File: config.mk
export PLATFORM = ihp-sg13g2
export DESIGN_NAME = addr_dual_queue
export DESIGN_NICKNAME = d
export VERILOG_FILES = /design/src/rtl/addr_dual_queue.sv
export SDC_FILE = /design/constraint.sdc
export NUM_CORES = 1
export LEC_CHECK = 0
export BUFFER_PORTS_ARGS = -buffer_cell sg13g2_buf_2
export CORE_UTILIZATION = 55
export DETAILED_ROUTE_END_ITERATION = 10
export PLACE_DENSITY = 0.74
export SLEW_MARGIN = 0
export SYNTH_ARGS = -nofsm -noshare
export SYNTH_HDL_FRONTEND = slang
export SYNTH_SLANG_ARGS = --single-unit
File: constraint.sdc
create_clock -name aq_clk -period 5.4 [get_ports aq_clk]
set_input_delay 1.35 -clock aq_clk [delete_from_list [all_inputs] [get_ports aq_clk]]
set_output_delay 1.35 -clock aq_clk [all_outputs]
set_load 0.02 [all_outputs]
File: src/rtl/addr_dual_queue.sv
// Two-lane in-order FIFO of (rs, rt) register-address pairs.
// Sits between decode and register-file read on the dual-issue path.
module addr_dual_queue #(
  parameter int AWIDTH = 5,
  parameter int DEPTH  = 16,
  parameter int CWIDTH = 5
) (
  input  logic              aq_clk,
  input  logic              aq_rst,
  input  logic              aq_i_flush,
  input  logic [1:0]        aq_i_we,
  input  logic [AWIDTH-1:0] aq_i_addr_rs0,
  input  logic [AWIDTH-1:0] aq_i_addr_rt0,
  input  logic [AWIDTH-1:0] aq_i_addr_rs1,
  input  logic [AWIDTH-1:0] aq_i_addr_rt1,
  input  logic [1:0]        aq_i_re,
  output logic [AWIDTH-1:0] aq_o_addr_rs0,
  output logic [AWIDTH-1:0] aq_o_addr_rt0,
  output logic [AWIDTH-1:0] aq_o_addr_rs1,
  output logic [AWIDTH-1:0] aq_o_addr_rt1,
  output logic [1:0]        aq_o_valid,
  output logic [CWIDTH-1:0] aq_o_count,
  output logic              aq_o_empty,
  output logic              aq_o_full,
  output logic              aq_o_afull,
  output logic              aq_o_wdrop
);

  localparam int PW = CWIDTH - 1;

  typedef struct packed {
    logic [AWIDTH-1:0] rs;
    logic [AWIDTH-1:0] rt;
  } pair_t;

  pair_t mem [DEPTH];

  logic [PW-1:0]     wr_ptr;
  logic [PW-1:0]     rd_ptr;
  logic [PW-1:0]     wr_ptr1;
  logic [PW-1:0]     rd_ptr1;
  logic [CWIDTH-1:0] count;
  logic [CWIDTH-1:0] free;
  logic [1:0]        nw;
  logic [1:0]        nr;
  logic              wr_ok;
  logic              drop;
  logic              g0;
  logic              g1;
  pair_t             lane0;
  pair_t             lane1;

  assign wr_ptr1 = wr_ptr + PW'(1);
  assign rd_ptr1 = rd_ptr + PW'(1);
  assign free    = CWIDTH'(DEPTH) - count;
  assign nw      = {1'b0, aq_i_we[0]} + {1'b0, aq_i_we[1]};
  assign lane0   = '{rs: aq_i_addr_rs0, rt: aq_i_addr_rt0};
  assign lane1   = '{rs: aq_i_addr_rs1, rt: aq_i_addr_rt1};

  // Writes are all-or-nothing against start-of-cycle occupancy
  always_comb begin
    wr_ok = 1'b0;
    drop  = 1'b0;
    if (!aq_i_flush && nw != 2'd0) begin
      if (CWIDTH'(nw) <= free) wr_ok = 1'b1;
      else                     drop  = 1'b1;
    end
  end

  assign g0 = !aq_i_flush && aq_i_re[0] && count >= CWIDTH'(1);
  assign g1 = !aq_i_flush && &aq_i_re && count >= CWIDTH'(2);
  assign nr = {1'b0, g0} + {1'b0, g1};

  always_ff @(posedge aq_clk) begin
    if (wr_ok) begin
      unique case (aq_i_we)
        2'b11: begin
          mem[wr_ptr]  <= lane0;
          mem[wr_ptr1] <= lane1;
        end
        2'b01:   mem[wr_ptr] <= lane0;
        2'b10:   mem[wr_ptr] <= lane1;
        default: ;
      endcase
    end
  end

  always_ff @(posedge aq_clk or posedge aq_rst) begin
    if (aq_rst) begin
      wr_ptr <= '0;
      rd_ptr <= '0;
      count  <= '0;
    end else if (aq_i_flush) begin
      wr_ptr <= '0;
      rd_ptr <= '0;
      count  <= '0;
    end else begin
      if (wr_ok) wr_ptr <= wr_ptr + PW'(nw);
      rd_ptr <= rd_ptr + PW'(nr);
      count  <= count + (wr_ok ? CWIDTH'(nw) : '0) - CWIDTH'(nr);
    end
  end

  always_ff @(posedge aq_clk or posedge aq_rst) begin
    if (aq_rst) begin
      aq_o_valid    <= 2'b00;
      aq_o_wdrop    <= 1'b0;
      aq_o_addr_rs0 <= '0;
      aq_o_addr_rt0 <= '0;
      aq_o_addr_rs1 <= '0;
      aq_o_addr_rt1 <= '0;
    end else if (aq_i_flush) begin
      aq_o_valid    <= 2'b00;
      aq_o_wdrop    <= 1'b0;
      aq_o_addr_rs0 <= '0;
      aq_o_addr_rt0 <= '0;
      aq_o_addr_rs1 <= '0;
      aq_o_addr_rt1 <= '0;
    end else begin
      aq_o_valid <= {g1, g0};
      aq_o_wdrop <= drop;
      if (g0) begin
        aq_o_addr_rs0 <= mem[rd_ptr].rs;
        aq_o_addr_rt0 <= mem[rd_ptr].rt;
      end
      if (g1) begin
        aq_o_addr_rs1 <= mem[rd_ptr1].rs;
        aq_o_addr_rt1 <= mem[rd_ptr1].rt;
      end
    end
  end

  assign aq_o_count = count;
  assign aq_o_empty = count == '0;
  assign aq_o_full  = count == CWIDTH'(DEPTH);
  assign aq_o_afull = count >= CWIDTH'(DEPTH - 1);

endmodule

==> flow_metrics.tcl, run 1 <==
set metrics [dict create \
    status "finished, violations left" \
    violations "fanout limit" \
    antenna_found_initial 0 \
    syn_avg_cell_area_um2 18.23 \
    final_util_pct 62.85 \
    synth.ff_latch_count 196 \
    drive_above_1_share_pct 7.997 \
    gp_congestion 0.5254 \
    power.leakage_nw 1055 \
    postCtsSetupBuffers 0 \
    crit_top_cell "buf_1" \
    drt_wl_total_um 48750 \
    worst_path_max_delay_cell "buf_1" \
    clkTransAtPathRegs_ns 0.03 \
    synth.area.top_cells "dfrbpq_1, mux4_1, a22oi_1" \
    drcViolationCount 0 \
    drt_pass1_iterations 5 \
    num-fill-cells 1903 \
    grt_max_degree 17 \
    rsz0062_at_grt "no" \
    worst_pin_slew_ns 0.6739 \
    path_cells "buf_2 -> buf_1 -> nor2_1 -> nor3_1 -> a22oi_1 -> buf_1 -> buf_1 -> nor3_1 -> and2_1 -> buf_1 -> mux2_1 -> mux2_1" \
    row_count 52 \
    cts_tree "built" \
    synth.distinct_cells 33 \
    fin_nets 1488 \
    relSlewSlack_pct 73.12 \
    numPortBuffers 57 \
    die_h_um 233.6 \
    synth_largest_area_cell "dfrbpq_1" \
    max_stage_delay_ns 0.28 \
    max_freq_mhz 308.6 \
    crit_arrival_ns 3.49 \
    antenna_cells 0 \
    grt_use_total_pct 11.75 \
    wl_per_cell_um 33.32 \
    period_needed_ns 3.241 \
    cts-htree-levels 5 \
    design_power_total_mw 5.218 \
    netlist.area_leader.share_pct 44.28 \
    final_common_cell "dfrbpq_1" \
    root_buffer "buf_8" \
    taps 0 \
    postRouteAntennaNets 0 \
    fp.coreArea_um2 38970 \
    overflow 0 \
    die_w_um 233.6 \
    stdcell_area_um2 24490 \
    synth_warnings 1 \
    cap_violations 0 \
    end_kind "flip-flop" \
    area_growth_pct 12.91 \
    syn_area_um2 21690 \
    tns_ns 0 \
    whs_ns 0.2976 \
    cts_buffer_depth 3 \
    powerDensity_nw_per_um2 213.0 \
    cts_resized 0 \
    worstPathMaxFanout 8 \
    slew_violations 0 \
    grt_pass1_wl_um 73440 \
    drv_fanout 1 \
    critPathLaunchType "primary input" \
    grt_pass1_vias 10090 \
    clock_skew_ns 0.008650 \
    vias_per_cell 6.915 \
    hpwl_um 37500 \
    cts.sinks 196 \
    place_area_um2 22960 \
    cts_buffers 49 \
    vias 10120 \
    min_period_over_period_pct 60.01 \
    io_pins 58 \
    start_util_pct 55.67 \
    hold_class "flip-flop to flip-flop" \
    setup_viol 0 \
    max-vdd-ir-drop_v 0.005339 \
    final_cell_mix "dfrbpq_1, nand2_1, tiehi" \
    worstSetupPathType "primary input to flip-flop" \
    finalHoldViolations 0 \
    hold_buffers 0 \
    cp_data_required_time_ns 5.65 \
    drt-initial-drc-count 875 \
    die_area_um2 54560 \
    syn_inst 1190 \
    synth_seq_area_share_pct 44.28 \
    clock_latency_ns 0.38 \
]
-- state kept, by name (all words and copies together) (netlist names) --
name           count
aq_o_addr_rs0      5
aq_o_wdrop         1
mem              160
aq_o_count         5
rd_ptr             4
aq_o_addr_rt0      5
aq_o_addr_rt1      5
wr_ptr             4
aq_o_valid         2
aq_o_addr_rs1      5
-- area by class of cell --
type / count / area, µm² / area share [%]
clock buffer: 49 / 1504 / 6.142
timing repair buffer: 207 / 1606 / 6.557
multi-input combinational: 751 / 10070 / 41.13
inverter: 96 / 522.5 / 2.134
sequential: 196 / 9602 / 39.21
tie: 160 / 1161 / 4.741
clock inverter: 4 / 21.77 / 0.08890
-- synthesized netlist by cell type --
cell type / count
and2_2: 1
nand2_1: 170
and2_1: 12
a21o_1: 4
tiehi: 1
nor4_1: 7
nand3_1: 9
buf_8: 11
nor4_2: 6
or2_1: 11
inv_1: 96
xor2_1: 3
a22oi_1: 156
o21ai_1: 116
nand4_1: 4
or4_1: 2
nand2b_1: 25
nor3_2: 4
dfrbpq_1: 196
and3_1: 1
nor2_1: 29
a221oi_1: 1
xnor2_1: 12
nor3_1: 13
buf_1: 71
nand3b_1: 9
buf_2: 40
nor2b_1: 9
a21oi_1: 15
mux2_1: 36
or3_1: 2
buf_4: 24
mux4_1: 94
-- worst paths after layout --
path / startpoint / to / slack, ns / depth (start not counted)
max in group asynchronous: aq_rst / aq_o_addr_rs0[4]$_DFFE_PP0P_ / 3.46 / 5
min in group asynchronous: aq_rst / aq_o_addr_rt1[2]$_DFFE_PP0P_ / 1.25 / 2
min reg2reg: aq_o_addr_rt0[4]$_DFFE_PP0P_ / aq_o_addr_rt0[4]$_DFFE_PP0P_ / 0.30 / 2
min: aq_o_addr_rt0[4]$_DFFE_PP0P_ / aq_o_addr_rt0[4]$_DFFE_PP0P_ / 0.30 / 2
max reg2reg: aq_o_count[0]$_DFF_PP0_ / mem[0][5]$_DFFE_PP_ / 2.91 / 11
max: aq_i_we[1] / mem[0][5]$_DFFE_PP_ / 2.16 / 12
-- layer usage --
layer	GRT usage (%)	vias to the layer above	routed length, µm	share of wire, %
Metal2	28.19	4770	23040	47
Metal5	0	-	26	0.053
Metal1	-	4885	-	-
Metal3	18.75	449	22090	45
Metal4	1.109	12	3602	7.4
-- through the flow --
| step | cells | setup slack, ns |
|---|---|---|
| CTS | 1463 | 2.200 |
| finish | 1463 | 2.159 |
| global placement | 1410 | 1.842 |
| floorplan | 1349 | 2.787 |
| detailed placement | 1410 | 1.814 |
| global route | 1463 | 2.004 |
-- worst max-delay path, delay by kind of cell --
kind / cells / cell delay [ns]
buf+inv: 5 / 0.86
compound gates: 1 / 0.26
simple gates: 4 / 0.67
mux: 2 / 0.34
-- where the power goes --
| part | total (mW) | switching, mW | internal (mW) |
|---|---|---|---|
| registers | 2.62 | 0.188 | 2.43 |
| clock network | 1.33 | 0.451 | 0.882 |
| logic | 1.26 | 0.623 | 0.640 |
-- cells by family after synthesis --
| kind of cell | count (synthesis) | synth area share (%) |
|---|---|---|
| other | 1 | 0.03347 |
| muxes | 130 | 19.53 |
| DFF | 196 | 44.28 |
| buffers and inverters | 242 | 9.262 |
| AOI/OAI and AO/OA | 292 | 13.59 |
| and+or+nand+nor | 314 | 12.31 |
| xor gates and xnor gates | 15 | 1.004 |
Power figures use the tool's default switching activity.
==> inputs of run 2 (changes only) <==
- ABC_AREA: not set -> 1
- PLACE_DENSITY: 0.74 -> 0.75
- clock period: 5.4 -> 3.3 ns (I/O delays scaled with it)
==> run 2 against run 1 <==
  * Combinational power increased by 16%
  * Clock power increased by 65%
  * Largest power group unchanged
  * The run still ends with fanout limit unresolved
  * Utilization increased by 0.48 points
  * Synthesized area decreased by 2.7%
  * Critical endpoint is now mem[15][4]$_DFFE_PP_
==> flow_metrics.tcl, run 2 <==
set metrics [dict create \
    startpoint "aq_i_we[0]" \
    synth.distinct_cells 32 \
    final_common_cell "a22oi_1" \
    cp_data_required_time_ns 3.54 \
    antenna_cells 0 \
    drt_pass1_iterations 5 \
    cts.sinks 196 \
    tns_ns 0 \
    r2r_slack_ns 0.83 \
    crit_arrival_ns 2.99 \
    synthMuxAreaShare_pct 0 \
    cts_buffer_depth 3 \
    netlist_top_cells_count "a22oi_1, inv_1, o21ai_1" \
    syn_avg_cell_area_um2 14.60 \
    worstPathMaxFanout 8 \
    vias 11940 \
    synth_ff_type "dfrbpq_1" \
    io_pins 58 \
    cap_violations 0 \
    r2r_cells 11 \
    hold_buffers 0 \
    rsz0062_at_grt "no" \
    fp.coreArea_um2 37660 \
    clock_skew_ns 0.008503 \
    row_count 51 \
    worstSetupPathType "primary input to flip-flop" \
    path_delay_family "simple AND/OR/NAND/NOR gates" \
    netlist.area_leader.share_pct 45.52 \
    worst_path_max_delay_cell "o21ai_1" \
    synth_largest_area_cell "dfrbpq_1" \
    die_h_um 230.9 \
    overflow 0 \
    drt_wl_total_um 56210 \
    drive_above_1_share_pct 10.22 \
    end_kind "flip-flop" \
    r2r_end "mem[15][4]$_DFFE_PP_" \
    grt_use_metal4_pct 1.349 \
    num-fill-cells 1957 \
    grt_most_used_layer "Metal2" \
    worst-path-stages 12 \
    synth.ff_latch_count 196 \
    crit_top_cell "nand2_2" \
    start_util_pct 56.04 \
    whs_ns 0.2964 \
    multi_input_area_um2 8548 \
    antenna_found_initial 0 \
    taps 0 \
    postCtsSetupBuffers 0 \
    seq_area_um2 9602 \
    setup_viol 0 \
    path_cells "buf_2 -> xor2_1 -> nand2_2 -> nand2_2 -> nand3_1 -> nand2_2 -> inv_4 -> nand3b_1 -> o21ai_1 -> buf_1 -> a22oi_1 -> o21ai_1" \
    final_cell_mix "a22oi_1, inv_1, o21ai_1" \
    vias_per_cell 6.851 \
    largest_reg_flops 160 \
    synthSimpleGateAreaFrac_pct 13.27 \
    place_area_um2 22330 \
    relSlewSlack_pct 79.12 \
    max-vdd-ir-drop_v 0.006949 \
    grt_pass1_wl_um 83010 \
    min_path_cells 2 \
    min_period_over_period_pct 83.36 \
    status "finished, violations left" \
    synth_comb_area_leader "compound AO/OA/AOI/OAI gates" \
    synth_compound_area_share_pct 26.92 \
    synth.area.top_cells "dfrbpq_1, a22oi_1, o21ai_1" \
    root_buffer "buf_8" \
    critPathLaunchType "primary input" \
    top_register "mem" \
    grt_use_metal2_pct 32.52 \
    syn_inst 1446 \
    slew_violations 0 \
    synth.most_common_cell "a22oi_1" \
    cts-htree-levels 5 \
    synth_warnings 1 \
    clock_latency_ns 0.38 \
    grt_max_degree 17 \
    die_area_um2 53310 \
    cts_resized 0 \
    drv_fanout 1 \
    stdcell_area_um2 23850 \
    cts_tree "built" \
    postRouteAntennaNets 0 \
    critical_path.endpoint "mem[15][4]$_DFFE_PP_" \
    hpwl_um 42700 \
    numPortBuffers 57 \
    gp_congestion 0.5513 \
    regToRegStartpoint "aq_o_count[2]$_DFF_PP0_" \
    hold_class "flip-flop to flip-flop" \
    max_freq_mhz 363.5 \
    area_growth_pct 13.02 \
    powerDensity_nw_per_um2 315.2 \
    synth_seq_area_share_pct 45.52 \
    worst_pin_slew_ns 0.5236 \
    fin_nets 1767 \
    use_metal3_pct 21.69 \
    drt-initial-drc-count 1157 \
    max_stage_delay_ns 0.59 \
    dp_cells 1689 \
    layout.cells.non_filler 1742 \
    clkTransAtPathRegs_ns 0.03 \
    period_needed_ns 2.751 \
    power.leakage_nw 994.3 \
    cts_buffers 49 \
    grt_use_total_pct 13.61 \
    wl_per_cell_um 32.27 \
    cp_num_buf_inv 3 \
    violations "fanout limit" \
    die_w_um 230.9 \
    drcViolationCount 0 \
    syn_area_um2 21110 \
    finalHoldViolations 0 \
    synthXorXnorAreaFrac_pct 0.2752 \
    grt_pass1_vias 11280 \
]
==> run 2: cells by family after synthesis <==
logic type | Yosys count
xor gates and xnor gates | 4
AOI/OAI and AO/OA | 564
other | 1
and+or+nand+nor | 321
buffers and inverters | 360
DFF | 196
==> run 2: metrics by stage <==
| step | setup slack (ns) | util (%) | power [mW] |
|---|---|---|---|
| after global placement | 0.4019 | 59.28 | 5.244 |
| after floorplan | 1.246 | - | 4.810 |
| after global routing | 0.4241 | 63.33 | 7.765 |
| after CTS | 0.6536 | 63.33 | 7.475 |
| after detailed placement | 0.2968 | 59.28 | 5.296 |
| final | 0.5492 | 63.33 | 7.518 |
==> run 2: how the worst min path moves through the flow <==
stage / startpoint / to / slack [ns]
after floorplan: mem[5][7]$_DFFE_PP_ / mem[5][7]$_DFFE_PP_ / 0.29
after global placement: aq_o_addr_rs0[0]$_DFFE_PP0P_ / aq_o_addr_rs0[0]$_DFFE_PP0P_ / 0.29
after detailed placement: aq_o_addr_rs1[0]$_DFFE_PP0P_ / aq_o_addr_rs1[0]$_DFFE_PP0P_ / 0.29
after CTS: aq_o_addr_rs1[0]$_DFFE_PP0P_ / aq_o_addr_rs1[0]$_DFFE_PP0P_ / 0.30
after global routing: aq_o_addr_rt1[4]$_DFFE_PP0P_ / aq_o_addr_rt1[4]$_DFFE_PP0P_ / 0.31
final: aq_o_addr_rs0[1]$_DFFE_PP0P_ / aq_o_addr_rs0[1]$_DFFE_PP0P_ / 0.30
==> run 2: layout make-up <==
cell class              instances  area share (%)
clock inverters                 4         0.09128
flip-flops and latches        196           40.26
repair buffers                226           7.325
inverters                     218           5.317
clock buffers                  49           6.306
multi-input cells             889           35.84
tie cells                     160           4.868
==> run 2: where the power goes <==
| part | switching [mW] | internal [mW] | total [mW] |
|---|---|---|---|
| clock | 0.755 | 1.44 | 2.20 |
| combinational | 0.941 | 0.518 | 1.46 |
| sequential | 0.236 | 3.62 | 3.86 |
| total | 1.93 | 5.59 | 7.52 |
==> run 2: worst reg2reg max path: stages (launching register included) <==
cell and delay [ns]:
dfrbpq_1 0.27, nor2_2 0.11, nand3_1 0.07, nand2_1 0.07, nand3_1 0.14, nand2_2 0.15, inv_4 0.05, nand3b_1 0.43
o21ai_1 0.59, buf_1 0.29, a22oi_1 0.11, o21ai_1 0.06
==> run 2: layer usage <==
metal | wire [µm] | vias up
Metal3 | 25230 | 850
Metal5 | 274 | -
Metal2 | 24810 | 5412
Metal1 | - | 5647
Metal4 | 5897 | 26
==> inputs of run 3 (changes only) <==
- ABC_AREA: 1 -> 0
- PLACE_DENSITY: 0.75 -> 0.77
- clock period: 3.3 -> 2.3 ns (I/O delays scaled with it)
==> run 3 against run 2 <==
  * The flow still finishes with violations (fanout limit)
  * Flip-flop and latch count unchanged
  * Routed wire length down 8.5%
  * Sequential power up 60%
  * Largest power group unchanged
  * Critical path depth unchanged
  * Power up 65%
  * First-iteration DRC count down 17%
  * Final cell count down 14%
  * Global-route usage down 1.3 points
  * Critical endpoint is now mem[9][5]$_DFFE_PP_
  * Utilization up 0.72 points
==> flow_metrics.tcl, run 3 (same netlist as run 1, synthesis figures left out) <==
set metrics [dict create \
    die_area_um2 54560 \
    setup_viol 0 \
    io_pins 58 \
    drcViolationCount 0 \
    cp_num_buf_inv 6 \
    drt_pass1_iterations 5 \
    hold_class "flip-flop to flip-flop" \
    path_delay_family "buffers and inverters" \
    cts_buffer_depth 3 \
    min_period_over_period_pct 91.57 \
    numPortBuffers 57 \
    relSlewSlack_pct 84.71 \
    postCtsSetupBuffers 0 \
    dpl_worst_slack_ns 0.0004954 \
    cts_resized 0 \
    drv_fanout 1 \
    vias 10640 \
    taps 0 \
    final_common_cell "dfrbpq_1" \
    start_util_pct 55.67 \
    grt_pass1_wl_um 76720 \
    period_needed_ns 2.106 \
    grt_use_total_pct 12.34 \
    grt_max_degree 17 \
    overflow 0 \
    cts_buffers 49 \
    clkTransAtPathRegs_ns 0.03 \
    fp.coreArea_um2 38970 \
    area_growth_pct 15.06 \
    top_register "mem" \
    num-fill-cells 1875 \
    grt_pass1_vias 10250 \
    drt-initial-drc-count 965 \
    die_w_um 233.6 \
    gp_congestion 0.5347 \
    critPathLaunchType "flip-flop" \
    max_freq_mhz 474.8 \
    worst_pin_slew_ns 0.3835 \
    row_count 52 \
    worstSetupPathType "flip-flop to flip-flop" \
    final_util_pct 64.05 \
    cts_tree "built" \
    worstPathMaxFanout 8 \
    antenna_found_initial 0 \
    max-vdd-ir-drop_v 0.01312 \
    end_kind "flip-flop" \
    finalHoldViolations 0 \
    postRouteAntennaNets 0 \
    path_cells "buf_1 -> nor3_2 -> a22oi_1 -> a22oi_1 -> buf_2 -> buf_8 -> buf_1 -> nor3_1 -> buf_1 -> buf_1 -> a22oi_1 -> o21ai_1" \
    hpwl_um 39340 \
    cts-htree-levels 5 \
    clock_latency_ns 0.38 \
    crit_top_cell "buf_1" \
    crit_arrival_ns 2.34 \
    cts.sinks 196 \
    clock_skew_ns 0.006523 \
    hold_buffers 0 \
    status "finished, violations left" \
    drt_wl_total_um 51420 \
    worst_path_max_delay_cell "dfrbpq_1" \
    vias_per_cell 7.088 \
    die_h_um 233.6 \
    r2r_slack_ns 0.19 \
    fin_nets 1526 \
    power.leakage_nw 1036 \
    max_stage_delay_ns 0.24 \
    cp_data_required_time_ns 2.53 \
    wl_per_cell_um 34.26 \
    drive_above_1_share_pct 10.79 \
    tns_ns 0 \
    final_cell_mix "dfrbpq_1, nand2_1, tiehi" \
    rsz0062_at_grt "no" \
    violations "fanout limit" \
    design_power_total_mw 12.40 \
    fin_ws_ns 0.1940 \
    slew_violations 0 \
    whs_ns 0.2986 \
    largest_reg_flops 160 \
    antenna_cells 0 \
    powerDensity_nw_per_um2 496.9 \
    root_buffer "buf_8" \
    cap_violations 0 \
]
-- run 3: cell types whose count changed in the layout (fill, tap and decap cells not counted), sizes merged, moves of 10 or more --
cell	change
a22oi	-130
inv	-122
mux4	+94
o21ai	-81
nand3	-79
nand2	+72
a21oi	-60
nor2	-44
mux2	+36
buf	+19
nor4	+13
or2	+11
and2	+10
-- run 3: final timing paths --
check,start,depth (start not counted),to
hold / removal,aq_o_addr_rt1[4]$_DFFE_PP0P_,2,aq_o_addr_rt1[4]$_DFFE_PP0P_
min in group asynchronous,aq_rst,2,aq_o_addr_rt1[0]$_DFFE_PP0P_
max in group asynchronous,aq_rst,4,aq_o_addr_rt0[2]$_DFFE_PP0P_
hold reg to reg,aq_o_addr_rt1[4]$_DFFE_PP0P_,2,aq_o_addr_rt1[4]$_DFFE_PP0P_
setup reg to reg,aq_o_count[2]$_DFF_PP0_,12,mem[9][5]$_DFFE_PP_
setup / recovery,aq_o_count[2]$_DFF_PP0_,12,mem[9][5]$_DFFE_PP_
-- run 3: per-layer routing --
metal | GRT usage [%] | vias to the layer above | wire length, µm
Metal1 | - | 4966 | -
Metal5 | 0.1019 | - | 263
Metal2 | 30.33 | 4996 | 23890
Metal4 | 1.109 | 19 | 4888
Metal3 | 19.08 | 658 | 22380
-- run 3: worst min-delay path: stages (launching register included) --
cell and delay, ns:
dfrbpq_1 0.17, nand2b_1 0.04, o21ai_1 0.05
-- run 3: through the flow --
stage | cells | area [µm²]
finish | 1501 | 24960
detailed placement | 1448 | 23430
global placement | 1448 | 23430
CTS | 1501 | 24960
floorplan | 1349 | 22850
global route | 1501 | 24960
-- run 3: area by class of cell --
class,count,area (µm²),area share (%)
flip-flops and latches,196,9602,38.47
clock inverters,4,21.77,0.08723
repair buffers,245,2074,8.309
inverters,96,522.5,2.094
multi-input cells,751,10070,40.36
tie cells,160,1161,4.653
clock buffers,49,1504,6.026
-- run 3: power breakdown --
part           internal (mW)  total [mW]  switching (mW)
sequential              5.71        6.17           0.461
clock                   2.07        3.15            1.07
combinational           1.55        3.08            1.53
